[src/rtl/snail_seq_gen.sv]
// snail_seq_gen
// Serial pattern generator feeding the A input of the snail sequence
// detector. A WIDTH-bit pattern is captured on an accepted start and shifted
// out MSB first, one bit per clock, with a start/busy/done handshake.
//
// Build option: define SNAIL_SEQ_GEN_LOOP_EN to repeat the captured pattern
// continuously. Only abort or rst leave the stream in that build.
//
// Ports:
//   clk      rising-edge clock
//   rst      asynchronous active-high reset
//   start    frame request, sampled in IDLE or DONE only
//   abort    synchronous terminate, highest priority, no done pulse
//   pattern  frame data, captured on the accepted start edge
//   A        registered serial bit, MSB first
//   valid    A carries a pattern bit this cycle
//   busy     frame in progress
//   done     one-cycle pulse after the last bit
//   bit_idx  pattern index currently on A
module snail_seq_gen #(
    parameter int WIDTH = 24,
    parameter int IDX_W = $clog2(WIDTH)
) (
    input  logic             clk,
    input  logic             rst,
    input  logic             start,
    input  logic             abort,
    input  logic [WIDTH-1:0] pattern,
    output logic             A,
    output logic             valid,
    output logic             busy,
    output logic             done,
    output logic [IDX_W-1:0] bit_idx
);

    typedef enum logic [1:0] {
        ST_IDLE  = 2'd0,
        ST_SHIFT = 2'd1,
        ST_DONE  = 2'd2
    } state_t;

    localparam logic [IDX_W-1:0] LAST_IDX = IDX_W'(WIDTH - 1);

    state_t           state_q, state_d;
    logic [WIDTH-1:0] shreg_q, shreg_d;
    logic [IDX_W-1:0] cnt_q, cnt_d;
    logic             valid_q, valid_d;
    logic             done_q, done_d;
`ifdef SNAIL_SEQ_GEN_LOOP_EN
    // Private copy of the frame so a reload never looks at the live port.
    logic [WIDTH-1:0] cap_q, cap_d;
`endif

    always_ff @(posedge clk or posedge rst) begin
        if (rst) begin
            state_q <= ST_IDLE;
            shreg_q <= '0;
            cnt_q   <= '0;
            valid_q <= 1'b0;
            done_q  <= 1'b0;
`ifdef SNAIL_SEQ_GEN_LOOP_EN
            cap_q   <= '0;
`endif
        end else begin
            state_q <= state_d;
            shreg_q <= shreg_d;
            cnt_q   <= cnt_d;
            valid_q <= valid_d;
            done_q  <= done_d;
`ifdef SNAIL_SEQ_GEN_LOOP_EN
            cap_q   <= cap_d;
`endif
        end
    end

    always_comb begin
        state_d = state_q;
        shreg_d = shreg_q;
        cnt_d   = cnt_q;
        valid_d = 1'b0;
        done_d  = 1'b0;
`ifdef SNAIL_SEQ_GEN_LOOP_EN
        cap_d   = cap_q;
`endif
        if (abort) begin
            state_d = ST_IDLE;
            shreg_d = '0;
            cnt_d   = '0;
        end else begin
            case (state_q)
                ST_IDLE, ST_DONE: begin
                    if (start) begin
                        state_d = ST_SHIFT;
                        shreg_d = pattern;
                        cnt_d   = LAST_IDX;
                        valid_d = 1'b1;
`ifdef SNAIL_SEQ_GEN_LOOP_EN
                        cap_d   = pattern;
`endif
                    end else begin
                        state_d = ST_IDLE;
                    end
                end
                ST_SHIFT: begin
                    if (cnt_q == '0) begin
`ifdef SNAIL_SEQ_GEN_LOOP_EN
                        // Seamless restart: done marks the new MSB.
                        shreg_d = cap_q;
                        cnt_d   = LAST_IDX;
                        valid_d = 1'b1;
                        done_d  = 1'b1;
`else
                        // Clearing the shifter forces A low in DONE.
                        state_d = ST_DONE;
                        shreg_d = '0;
                        done_d  = 1'b1;
`endif
                    end else begin
                        shreg_d = {shreg_q[WIDTH-2:0], 1'b0};
                        cnt_d   = cnt_q - IDX_W'(1);
                        valid_d = 1'b1;
                    end
                end
                default: begin
                    state_d = ST_IDLE;
                    shreg_d = '0;
                    cnt_d   = '0;
                end
            endcase
        end
    end

    // Every output comes straight from a flop; busy and valid coincide.
    assign A       = shreg_q[WIDTH-1];
    assign valid   = valid_q;
    assign busy    = valid_q;
    assign done    = done_q;
    assign bit_idx = cnt_q;

endmodule

[config.mk]
export PLATFORM = asap7
export DESIGN_NAME = snail_seq_gen
export DESIGN_NICKNAME = d
export VERILOG_FILES = /design/src/rtl/snail_seq_gen.sv
export SDC_FILE = /design/constraint.sdc
export NUM_CORES = 1
export LEC_CHECK = 0
export ABC_CLOCK_PERIOD_IN_PS = 410
export BUFFER_PORTS_ARGS = -buffer_cell BUFx2_ASAP7_75t_R
export CAP_MARGIN = 20
export CORE_ASPECT_RATIO = 1.4
export CORE_MARGIN = 1
export CORE_UTILIZATION = 56
export CORNER = WC
export CTS_BUF_LIST = BUFx16f_ASAP7_75t_R
export DETAILED_ROUTE_END_ITERATION = 8
export PLACE_DENSITY = 0.83
export SYNTH_ARGS = -nofsm -noshare
export SYNTH_HDL_FRONTEND = slang
export SYNTH_SLANG_ARGS = --single-unit
[constraint.sdc]
# times in ps, capacitances in fF
create_clock -name clk -period 410 [get_ports clk]
set_input_delay 82 -clock clk [delete_from_list [all_inputs] [get_ports clk]]
set_output_delay 82 -clock clk [all_outputs]
set_load 2 [all_outputs]
==> qor.txt, run 1 <==
Outcome = complete, no violations
Worst-Margin Slew = 218.8 ps
I/O pins = 37
H-Tree Depth = 2
Clock sink count = 33
Placer Congestion = 0.5325
Final antenna-violating net count = 0
Arr. time, crit path = 406 ps
Die X = 7.722 um
Commonest non-fill, non-tap cells in the layout = BUFx2, DFFASRHQNx1, TIEHIx1
Non-Filler Instances = 291
RSZ-0062 raised after global routing = no
Maximum vdd drop = 5.134 mV
CTS buffer count = 5
DRC = 0
Crit path capture type = flop
Final nets = 261
Drt total wl = 472 um
Gr ovfl total = 0
Final setup violation count = 0
Via count = 1830
Row count = 29
Core Box Area = 44.40 um2
PwrDens = 6643 nW/um2
Worst path cell trace = AND5x1 > OR3x2 > OA21x2 > OAI22x1
Vias/cell = 6.289
RR Startpoint = bit_idx[4]
Total track usage = 7.939%
PostCTS Resize Cnt = 0
Commonest non-fill, non-tap cell in the layout = BUFx2
Maxcap violations = 0
Unique masters post-synth = 23
CTS tree = built
Mapped cell area = 25.68 um2
Clock root cell = BUFx16f
Final Hold Fails = 0
Min-delay src = start
Max Buffers Root-to-Sink = 2
Syn_area_per_cell = 0.1547 um2
Total power = 214.8 uW
Final period util = 95.60%
Final Critical Period = 392.0 ps
Buffers added on ports = 36
Lkg Pwr = 279.8 nW
CP top delay family = simple AND/OR/NAND/NOR gates
Worst hold path type = input pin to flop
DRT Pass-1 Iters = 2
Crit-path max FO = 23
Cell Area, Placed = 30.63 um2
Final Max Slew Viols = 0
Max Fclk = 2.551 GHz
Latest clock arrival within the worst-skew pair = 54 ps
Antenna Cells = 0
Post-CTS Hold Fix Bufs = 0
Global-route wire length before repair = 780 um
Post-CTS Setup Bufs = 0
Setup TNS = 0 ps
Initial Util = 57.83%
Slew margin rel. = 31.62%
Clock transition at path regs = 13 ps
Detailed Route Iter0 Violations = 75
Proportion of synthesized chip area in sequential cells = 48.72%
Chip Height = 10.01 um
Synthesized flop and latch total = 33
DIE AREA = 77.30 um2
CP max stage cell = DFFASRHQNx1
Max stage delay on crit path = 107 ps
Placed cells = 284
Proportion of layout cells with a drive suffix above 1 = 33.91%
Crit Path Category = flop to flop
Number of global-route vias before repair = 1784
CP Buf/Inv Count = 0
Final Cell Area = 32.34 um2
Cells after synthesis = 166
Nature of the critical path startpoint = flop
HPWL Detailed = 336.5 um
Wire per inst = 1.622 um
Largest net degree at the start of global routing = 34
Worst Clk Skew = 2.766 ps
Synth warnings = 1
CP required = 424 ps
Crit path from = bit_idx[4]
Synth-to-Final Area Change = 25.95%
[cells by family after synthesis]
family | synth area share (%)
other cells | 0.1704
buf+inv | 7.950
flops | 48.72
compound gates | 27.14
simple gates | 16.01
[worst reg2reg max path: stages, from the launching register on]
cell and delay [ps]:
DFFASRHQNx1 107, AND5x1 58, OR3x2 102, OA21x2 61
OAI22x1 24
[per-stage QoR]
| stage | setup WS (ps) | hold slack, ps | util (%) |
|---|---|---|---|
| after floorplan | 44.02 | 78.88 | - |
| after global placement | 26.07 | 80.55 | 69.00 |
| after detailed placement | 23.42 | 81.59 | 69.00 |
| after CTS | 21.53 | 75.92 | 72.84 |
| after global routing | 11.89 | 78.78 | 72.84 |
| final | 18.05 | 77.28 | 72.84 |
[synth_stat cells]
cell type	number	area share, %
BUFx6f	3	1.7
AND3x1	5	1.7
AO21x1	6	2.0
OA21x2	24	9.5
AO221x1	1	0.57
OR3x1	2	0.68
INVx2	1	0.23
INVx1	12	2.0
TIEHIx1	1	0.17
OR2x2	1	0.34
AND5x1	4	1.8
OR4x1	1	0.40
BUFx2	8	2.3
NAND2x1	26	8.9
OR3x2	1	0.40
BUFx3	5	1.7
DFFASRHQNx1	33	49
NOR2x1	3	1.0
OAI22x1	23	13
AO32x1	1	0.45
AO22x1	2	1.0
AOI21x1	1	0.45
AND4x1	2	0.80
[registers in the layout, summed over array words and instances, names as in the netlist]
name	flops
bit_idx	5
shreg_q	24
busy	1
state_q	2
done	1
[power by group]
group          leakage, nW  internal [mW]  switching [mW]  total [mW]
Combinational          176         0.0238          0.0295      0.0535
Clock                 36.4         0.0663          0.0295      0.0958
Sequential            66.9         0.0601         0.00533      0.0655
[layout make-up]
type | count | area (um2)
Inverter | 13 | 0.5978
Sequential cell | 33 | 12.51
Clock inverter | 2 | 0.1021
Clock buffer | 5 | 1.604
Timing Repair Buffer | 44 | 3.295
Fill cell | 248 | 12.06
Tie cell | 33 | 1.443
Multi-Input combinational cell | 103 | 11.10
Tap cell | 58 | 1.691
[worst paths after layout]
kind | end | slack (ps) | cells after the start
max in group asynchronous | shreg_q[3] | 279 | 2
min in group asynchronous | shreg_q[20] | 86 | 2
setup reg to reg | shreg_q[5] | 18 | 4
hold / removal | bit_idx[4] | 77 | 2
setup / recovery | shreg_q[5] | 18 | 4
hold reg to reg | shreg_q[2] | 82 | 1
[per-layer routing]
layer	wire, um	track usage (%)	up-vias
M5	22	2.955	0
M7	0	0	-
M1	-	-	680
M2	143	16.30	1007
M3	253	16.19	119
M6	0	0	0
M4	52	3.396	24
No activity file was read; power rests on OpenSTA's default activity.
==> run 2: changes to the inputs <==
--- a/config.mk
+++ b/config.mk
@@ -5,7 +5,7 @@
 export SDC_FILE = /design/constraint.sdc
 export NUM_CORES = 1
 export LEC_CHECK = 0
-export ABC_CLOCK_PERIOD_IN_PS = 410
+export ABC_CLOCK_PERIOD_IN_PS = 420
 export BUFFER_PORTS_ARGS = -buffer_cell BUFx2_ASAP7_75t_R
 export CAP_MARGIN = 20
 export CORE_ASPECT_RATIO = 1.4
@@ -15,6 +15,7 @@
 export CTS_BUF_LIST = BUFx16f_ASAP7_75t_R
 export DETAILED_ROUTE_END_ITERATION = 8
 export PLACE_DENSITY = 0.83
+export SETUP_SLACK_MARGIN = 50.0
 export SYNTH_ARGS = -nofsm -noshare
 export SYNTH_HDL_FRONTEND = slang
 export SYNTH_SLANG_ARGS = --single-unit
==> constraint.sdc (replaced) <==
# times in ps, capacitances in fF
create_clock -name clk -period 420 [get_ports clk]
set_input_delay 84 -clock clk [delete_from_list [all_inputs] [get_ports clk]]
set_output_delay 84 -clock clk [all_outputs]
set_load 2 [all_outputs]
==> run 2 against run 1 <==
  * Sequential cell count unchanged
  * Register-to-register slack improved by 35 ps
  * Worst setup slack improved by 35 ps
  * Largest cell class unchanged
==> qor.txt, run 2 (synthesized netlist as in run 1, its figures left out) <==
Outcome = complete, no violations
Max Buffers Root-to-Sink = 2 (unchanged)
Clock transition at path regs = 13 ps (about the same)
Worst hold path type = input pin to flop
Commonest non-fill, non-tap cells in the layout = BUFx2, DFFASRHQNx1, TIEHIx1
Final Critical Period = 367.3 ps (-24.68 ps)
Max Fclk = 2.723 GHz (+6.7%)
Final Hold Fails = 0 (unchanged)
Crit Path Category = flop to flop
Non-Filler Instances = 295 (+1.4%)
Cell Area, Placed = 30.53 um2 (-0.33%)
Via count = 1854 (+1.3%)
Final period util = 87.44% (-8.2 points)
Latest clock arrival within the worst-skew pair = 55 ps (about the same)
Maxcap violations = 0 (unchanged)
Placed cells = 283 (-0.35%)
Core Box Area = 44.40 um2 (unchanged)
Internal power = 148.0 uW (-1.5%)
Wire per inst = 1.620 um (-0.10%)
Worst hold stages = 2 (unchanged)
Dpl ws = 32.17 ps (+8.748 ps)
Synth-to-Final Area Change = 27.20%
Worst Clk Skew = 3.091 ps (+0.3256 ps)
Proportion of layout cells with a drive suffix above 1 = 34.60% (+0.69 points)
RR Startpoint = bit_idx[4]
Final Cell Area = 32.66 um2 (+0.99%)
Slew margin rel. = 30.44% (-1.2 points)
Largest register FFs = 24 (unchanged)
Placer Congestion = 0.5211 (-2.1%)
Chip Height = 10.01 um (unchanged)
Final nets = 264 (+1.1%)
HPWL Detailed = 331.3 um (-1.5%)
Commonest non-fill, non-tap cell in the layout = BUFx2
CTS tree = built
R2r worst-path depth = 4 (unchanged)
DIE AREA = 77.30 um2 (unchanged)
Min-delay src = start
Drt total wl = 478 um (+1.3%)
Setup TNS = 0 ps (unchanged)
Comb pwr share = 25.3% (+0.4 points)
Sequential Power Share = 29.9% (-0.6 points)
Final Max Slew Viols = 0 (unchanged)
Final worst slack = 52.73 ps (+34.68 ps)
Clock sink count = 33 (unchanged)
Nature of the critical path startpoint = flop
Number of global-route vias before repair = 1815 (+1.7%)
Reg with most FFs = shreg_q
Total power = 213.4 uW (-0.66%)
Clock root cell = BUFx16f
RSZ-0062 raised after global routing = yes
Switching Share = 30.49% (+0.55 points)
Vias/cell = 6.285 (about the same)
PwrDens = 6534 nW/um2 (-1.6%)
Min Hold Slack = 80.22 ps (+2.935 ps)
Buffers added on ports = 36 (unchanged)
Row count = 29 (unchanged)
Gr ovfl total = 0 (unchanged)
Hold endpoint = bit_idx[4]
Final Util = 73.56% (+0.72 points)
Maximum vdd drop = 4.320 mV (-16%)
DRT Pass-1 Iters = 3 (+1)
Arr. time, crit path = 383 ps (-23 ps)
CTS buffer count = 5 (unchanged)
CP required = 436 ps (+12 ps)
Lkg Pwr = 282.5 nW (+0.96%)
Worst-Margin Slew = 222.6 ps (+3.796 ps)
Psw = 65.05 uW (+1.2%)
Reg2reg setup slack = 53 ps (+35 ps)
Global-route wire length before repair = 780 um (unchanged)
Final antenna-violating net count = 0 (unchanged)
DRC = 0 (unchanged)
Detailed Route Iter0 Violations = 78 (+4.0%)
Clock group share of total power = 44.8% (+0.2 points)
I/O pins = 37 (unchanged)
Initial Util = 57.83% (unchanged)
Crit path capture type = flop
H-Tree Depth = 2 (unchanged)
Crit-path max FO = 11 (-52%)
Largest net degree at the start of global routing = 34 (unchanged)
Die X = 7.722 um (unchanged)
Reg2reg end = shreg_q[13]
Antenna Cells = 0 (unchanged)
Total track usage = 7.929% (-0.0094 points)
Final setup violation count = 0 (unchanged)
[run 2: cell count changes in the layout (fill, tap and decap cells not counted), sizes merged]
cell,change
BUF,+1
INV,+1
OR3,+2
[run 2: layer usage]
metal,track usage (%),up-vias,wire [um]
M1,-,691,-
M2,15.75,1017,144
M3,16.47,122,256
M4,3.720,24,58
M5,2.794,0,19
M6,0,0,0
M7,0,-,0
[run 2: how the worst max path moves through the flow]
stage                       end       start  slack (ps)
detailed placement  shreg_q[11]  bit_idx[4]          32
CTS                 shreg_q[11]  bit_idx[4]          52
global placement     shreg_q[4]  bit_idx[4]          37
finish              shreg_q[13]  bit_idx[4]          53
global route        shreg_q[13]  bit_idx[4]          45
floorplan           shreg_q[10]  bit_idx[0]          54
[run 2: layout make-up]
class                      count  area (um2)
sequential                    33       12.51
fill                         246       11.74
multi-input combinational    105       11.28
timing repair buffer          45       3.368
tap                           58       1.691
clock buffer                   5       1.604
tie                           33       1.443
inverter                      13      0.5978
clock inverter                 3      0.1604
[run 2: critical path: stages, from the launching register on]
cell and delay, ps:
DFFASRHQNx1 106, AND5x1 65, OR3x2 84, OA21x2 51, OAI22x1 21
[run 2: power by group through the flow]
| stage | logic [mW] | registers (mW) | clock network (mW) |
|---|---|---|---|
| after global routing | 0.0567 | 0.0642 | 0.0985 |
| after floorplan | 0.0433 | 0.0644 | 0 |
| after detailed placement | 0.0515 | 0.0646 | 0 |
| after global placement | 0.0512 | 0.0645 | 0 |
| final | 0.0540 | 0.0638 | 0.0956 |
| after CTS | 0.0531 | 0.0637 | 0.0963 |
[run 2: what timing repair did]
item | CTS | global route
pin swaps | 1 | 1
endpoints found under the setup margin | 26 | 15
hold buffers | 0 | 0
cloned | 1 | 1
setup buffers | 1 | 1
gates resized for setup | 1 | 2
==> run 3: changes to the inputs <==
--- a/config.mk
+++ b/config.mk
@@ -5,16 +5,17 @@
 export SDC_FILE = /design/constraint.sdc
 export NUM_CORES = 1
 export LEC_CHECK = 0
+export ABC_AREA = 1
 export ABC_CLOCK_PERIOD_IN_PS = 420
 export BUFFER_PORTS_ARGS = -buffer_cell BUFx2_ASAP7_75t_R
 export CAP_MARGIN = 20
 export CORE_ASPECT_RATIO = 1.4
 export CORE_MARGIN = 1
-export CORE_UTILIZATION = 56
+export CORE_UTILIZATION = 57
 export CORNER = WC
 export CTS_BUF_LIST = BUFx16f_ASAP7_75t_R
 export DETAILED_ROUTE_END_ITERATION = 8
-export PLACE_DENSITY = 0.83
+export PLACE_DENSITY = 0.84
 export SETUP_SLACK_MARGIN = 50.0
 export SYNTH_ARGS = -nofsm -noshare
 export SYNTH_HDL_FRONTEND = slang
==> run 3 against run 2 <==
  * Synthesized cell count is 33% higher
  * Global-route usage is 0.17 points lower
  * Worst hold slack worse by 17 ps
  * Register-to-register slack better by 7 ps
  * Critical path type unchanged
  * Critical endpoint is now shreg_q[1]
  * Largest power group unchanged
  * Highest routed layer unchanged
==> qor.txt, run 3 <==
Outcome = complete, no violations
Mapped cell area = 29.25 um2 (+14%)
Final antenna-violating net count = 0 (unchanged)
Clock root cell = BUFx16f
Primary FF master, synth = DFFASRHQNx1
Final worst slack = 59.48 ps (+6.742 ps)
Crit path capture type = flop
Proportion of synthesized chip area in sequential cells = 42.77% (-6.0 points)
Latest clock arrival within the worst-skew pair = 54 ps (about the same)
Switching Share = 34.63% (+4.1 points)
Largest register FFs = 24 (unchanged)
Core Box Area = 50.17 um2 (+13%)
Setup TNS = 0 ps (unchanged)
Worst hold path type = input pin to flop
Maxcap violations = 0 (unchanged)
DRT Pass-1 Iters = 2 (-1)
Buffers added on ports = 36 (unchanged)
Total track usage = 7.764% (-0.17 points)
DIE AREA = 84.37 um2 (+9.1%)
M2 wire length = 168 um (+17%)
HPWL Detailed = 363.8 um (+9.8%)
Cells after synthesis = 220 (+33%)
Initial Util = 58.30% (+0.46 points)
CP max stage cell = DFFASRHQNx1
Commonest cells in the synthesized netlist = INVx1, DFFASRHQNx1, NAND2x1, OAI21x1, AOI21x1
Synth area leaders = DFFASRHQNx1, OAI21x1, AOI21x1
Antenna Cells = 0 (unchanged)
Number of global-route vias before repair = 1950 (+7.4%)
DRC = 0 (unchanged)
Crit-path max FO = 23 (+12)
Final Hold Fails = 0 (unchanged)
Crit-path most repeated cell = AOI21x1
Synthesized flop and latch total = 33 (unchanged)
Slew margin rel. = 30.74% (+0.30 points)
Max stage delay on crit path = 111 ps (+5 ps)
Total length of routed M4 wires = 39 um (-33%)
Placer Congestion = 0.5413 (+3.9%)
Synth area leader = DFFASRHQNx1
Nature of the critical path startpoint = flop
Crit Path Category = flop to flop
RSZ-0062 raised after global routing = no
Global-route wire length before repair = 844 um (+8.2%)
Wire per inst = 1.402 um (-13%)
Detailed Route Iter0 Violations = 49 (-37%)
Internal power = 157.8 uW (+6.6%)
DR top layer = M5
Maximum vdd drop = 2.568 mV (-41%)
Non-Filler Instances = 356 (+21%)
Commonest non-fill, non-tap cell in the layout = BUFx2
Cell Area, Placed = 34.39 um2 (+13%)
Largest net degree at the start of global routing = 34 (unchanged)
M3 routed wirelength = 270 um (+5.5%)
CTS buffer count = 5 (unchanged)
Vias/cell = 5.553 (-12%)
Drt total wl = 499 um (+4.4%)
Sequential Power Share = 28.0% (-1.9 points)
H-Tree Depth = 2 (unchanged)
Unique masters post-synth = 18 (-22%)
Fillcell total = 291 (+18%)
CTS tree = built
Syn_area_per_cell = 0.1329 um2 (-14%)
FFs w/ async S/R, synth = 100.0% (unchanged)
Lkg Pwr = 346.3 nW (+23%)
Row count = 31 (+6.9%)
Final Max Slew Viols = 0 (unchanged)
CP required = 435 ps (about the same)
Worst Clk Skew = 2.764 ps (-0.3276 ps)
Chip Height = 10.48 um (+4.6%)
I/O pins = 37 (unchanged)
Die X = 8.054 um (+4.3%)
Max Buffers Root-to-Sink = 2 (unchanged)
Clock sink count = 33 (unchanged)
Commonest non-fill, non-tap cells in the layout = BUFx2, INVx1, DFFASRHQNx1, TIEHIx1
Final Cell Area = 36.61 um2 (+12%)
Final period util = 85.84% (-1.6 points)
Max Fclk = 2.774 GHz (+1.9%)
Reg with most FFs = shreg_q
Via count = 1977 (+6.6%)
Post-synth top area share = 42.77% (-6.0 points)
Arr. time, crit path = 376 ps (-8 ps)
Cell with the most instances after synthesis = INVx1
Clock group share of total power = 39.2% (-5.6 points)
Worst path cell trace = NAND2x2 > NOR2x2 > AOI21x1 > BUFx6f > AOI21x1 > OAI21x1
Worst-Margin Slew = 221.6 ps (-0.9696 ps)
Comb pwr share = 32.8% (+7.5 points)
Placed cells = 342 (+21%)
Proportion of layout cells with a drive suffix above 1 = 27.89% (-6.7 points)
Dpl ws = 41.97 ps (+9.801 ps)
Psw = 83.80 uW (+29%)
Final Critical Period = 360.5 ps (-6.742 ps)
Synth-to-Final Area Change = 25.18%
Final nets = 321 (+22%)
Final setup violation count = 0 (unchanged)
PwrDens = 6610 nW/um2 (+1.2%)
Gr ovfl total = 0 (unchanged)
Clock transition at path regs = 14 ps (about the same)
Synth warnings = 1 (unchanged)
## run 3: cell count changes after synthesis, sizes merged, moves of 23 or more
cell / previous run / this run
OAI21: 0 / 32
INV: 13 / 40
AOI21: 1 / 27
AND2: 0 / 25
OA21: 24 / 0
OAI22: 23 / 0
## run 3: routing by layer
layer | up-vias | track usage, %
M1 | 786 | -
M2 | 1061 | 14.94
M3 | 106 | 17.59
M4 | 24 | 2.464
M5 | 0 | 2.641
M6 | 0 | 0
M7 | - | 0
## run 3: critical path: cells and delay by family, from the launching register on
family / cells / cell delay [ps]
compound gates: 3 / 71
buf+inv: 1 / 53
flops: 1 / 111
simple gates: 2 / 79
## run 3: kinds of logic (layout without fill, tap and decap cells)
kind of cell / after synthesis / after routing / share of synthesized area, %
other: 1 / 33 / 0.1496
and+or+nand+nor: 72 / 72 / 22.43
AOI/OAI and AO/OA: 62 / 62 / 24.58
DFF: 33 / 33 / 42.77
buffers and inverters: 52 / 94 / 10.07
## run 3: power groups by stage
stage	clock network (mW)	logic, mW	registers [mW]
after floorplan	0	0.0665	0.0678
after global placement	0	0.0749	0.0686
after detailed placement	0	0.0755	0.0689
after CTS	0.0955	0.0760	0.0681
after global routing	0.0974	0.0837	0.0683
final	0.0948	0.0793	0.0679
## run 3: final timing paths
path                            start  slack, ps          end  depth (start not counted)
max                        bit_idx[1]         59   shreg_q[1]                          6
min                        pattern[0]         64   shreg_q[0]                          2
max reg2reg                bit_idx[1]         59   shreg_q[1]                          6
min reg2reg                bit_idx[3]         94   bit_idx[3]                          1
max in group asynchronous         rst        286  shreg_q[18]                          2
min in group asynchronous         rst         90  shreg_q[10]                          2
## run 3: final cells by class
type	count	area, um2	area share (%)
Tie cell	33	1.443	3.943
Inverter	40	1.823	4.978
Timing Repair Buffer	46	3.528	9.638
Tap cell	62	1.808	4.938
Clock buffer	5	1.604	4.381
Clock inverter	3	0.1312	0.3584
Sequential cell	33	12.51	34.17
Multi-Input combinational cell	134	13.76	37.59
## run 3: timing repair
item	in CTS	in global routing
gates resized for setup	1	0
pin swaps	0	2
setup buffers	0	6
hold buffers	0	0
setup endpoints to repair	23	26
## run 3: per-stage QoR
step	hold WS (ps)	total power, mW	util (%)
final	63.67	0.2420	72.97
after global routing	65.68	0.2495	72.97
after CTS	63.18	0.2397	72.07
after detailed placement	91.61	0.1444	68.56
after global placement	89.14	0.1435	68.56
after floorplan	85.29	0.1344	-
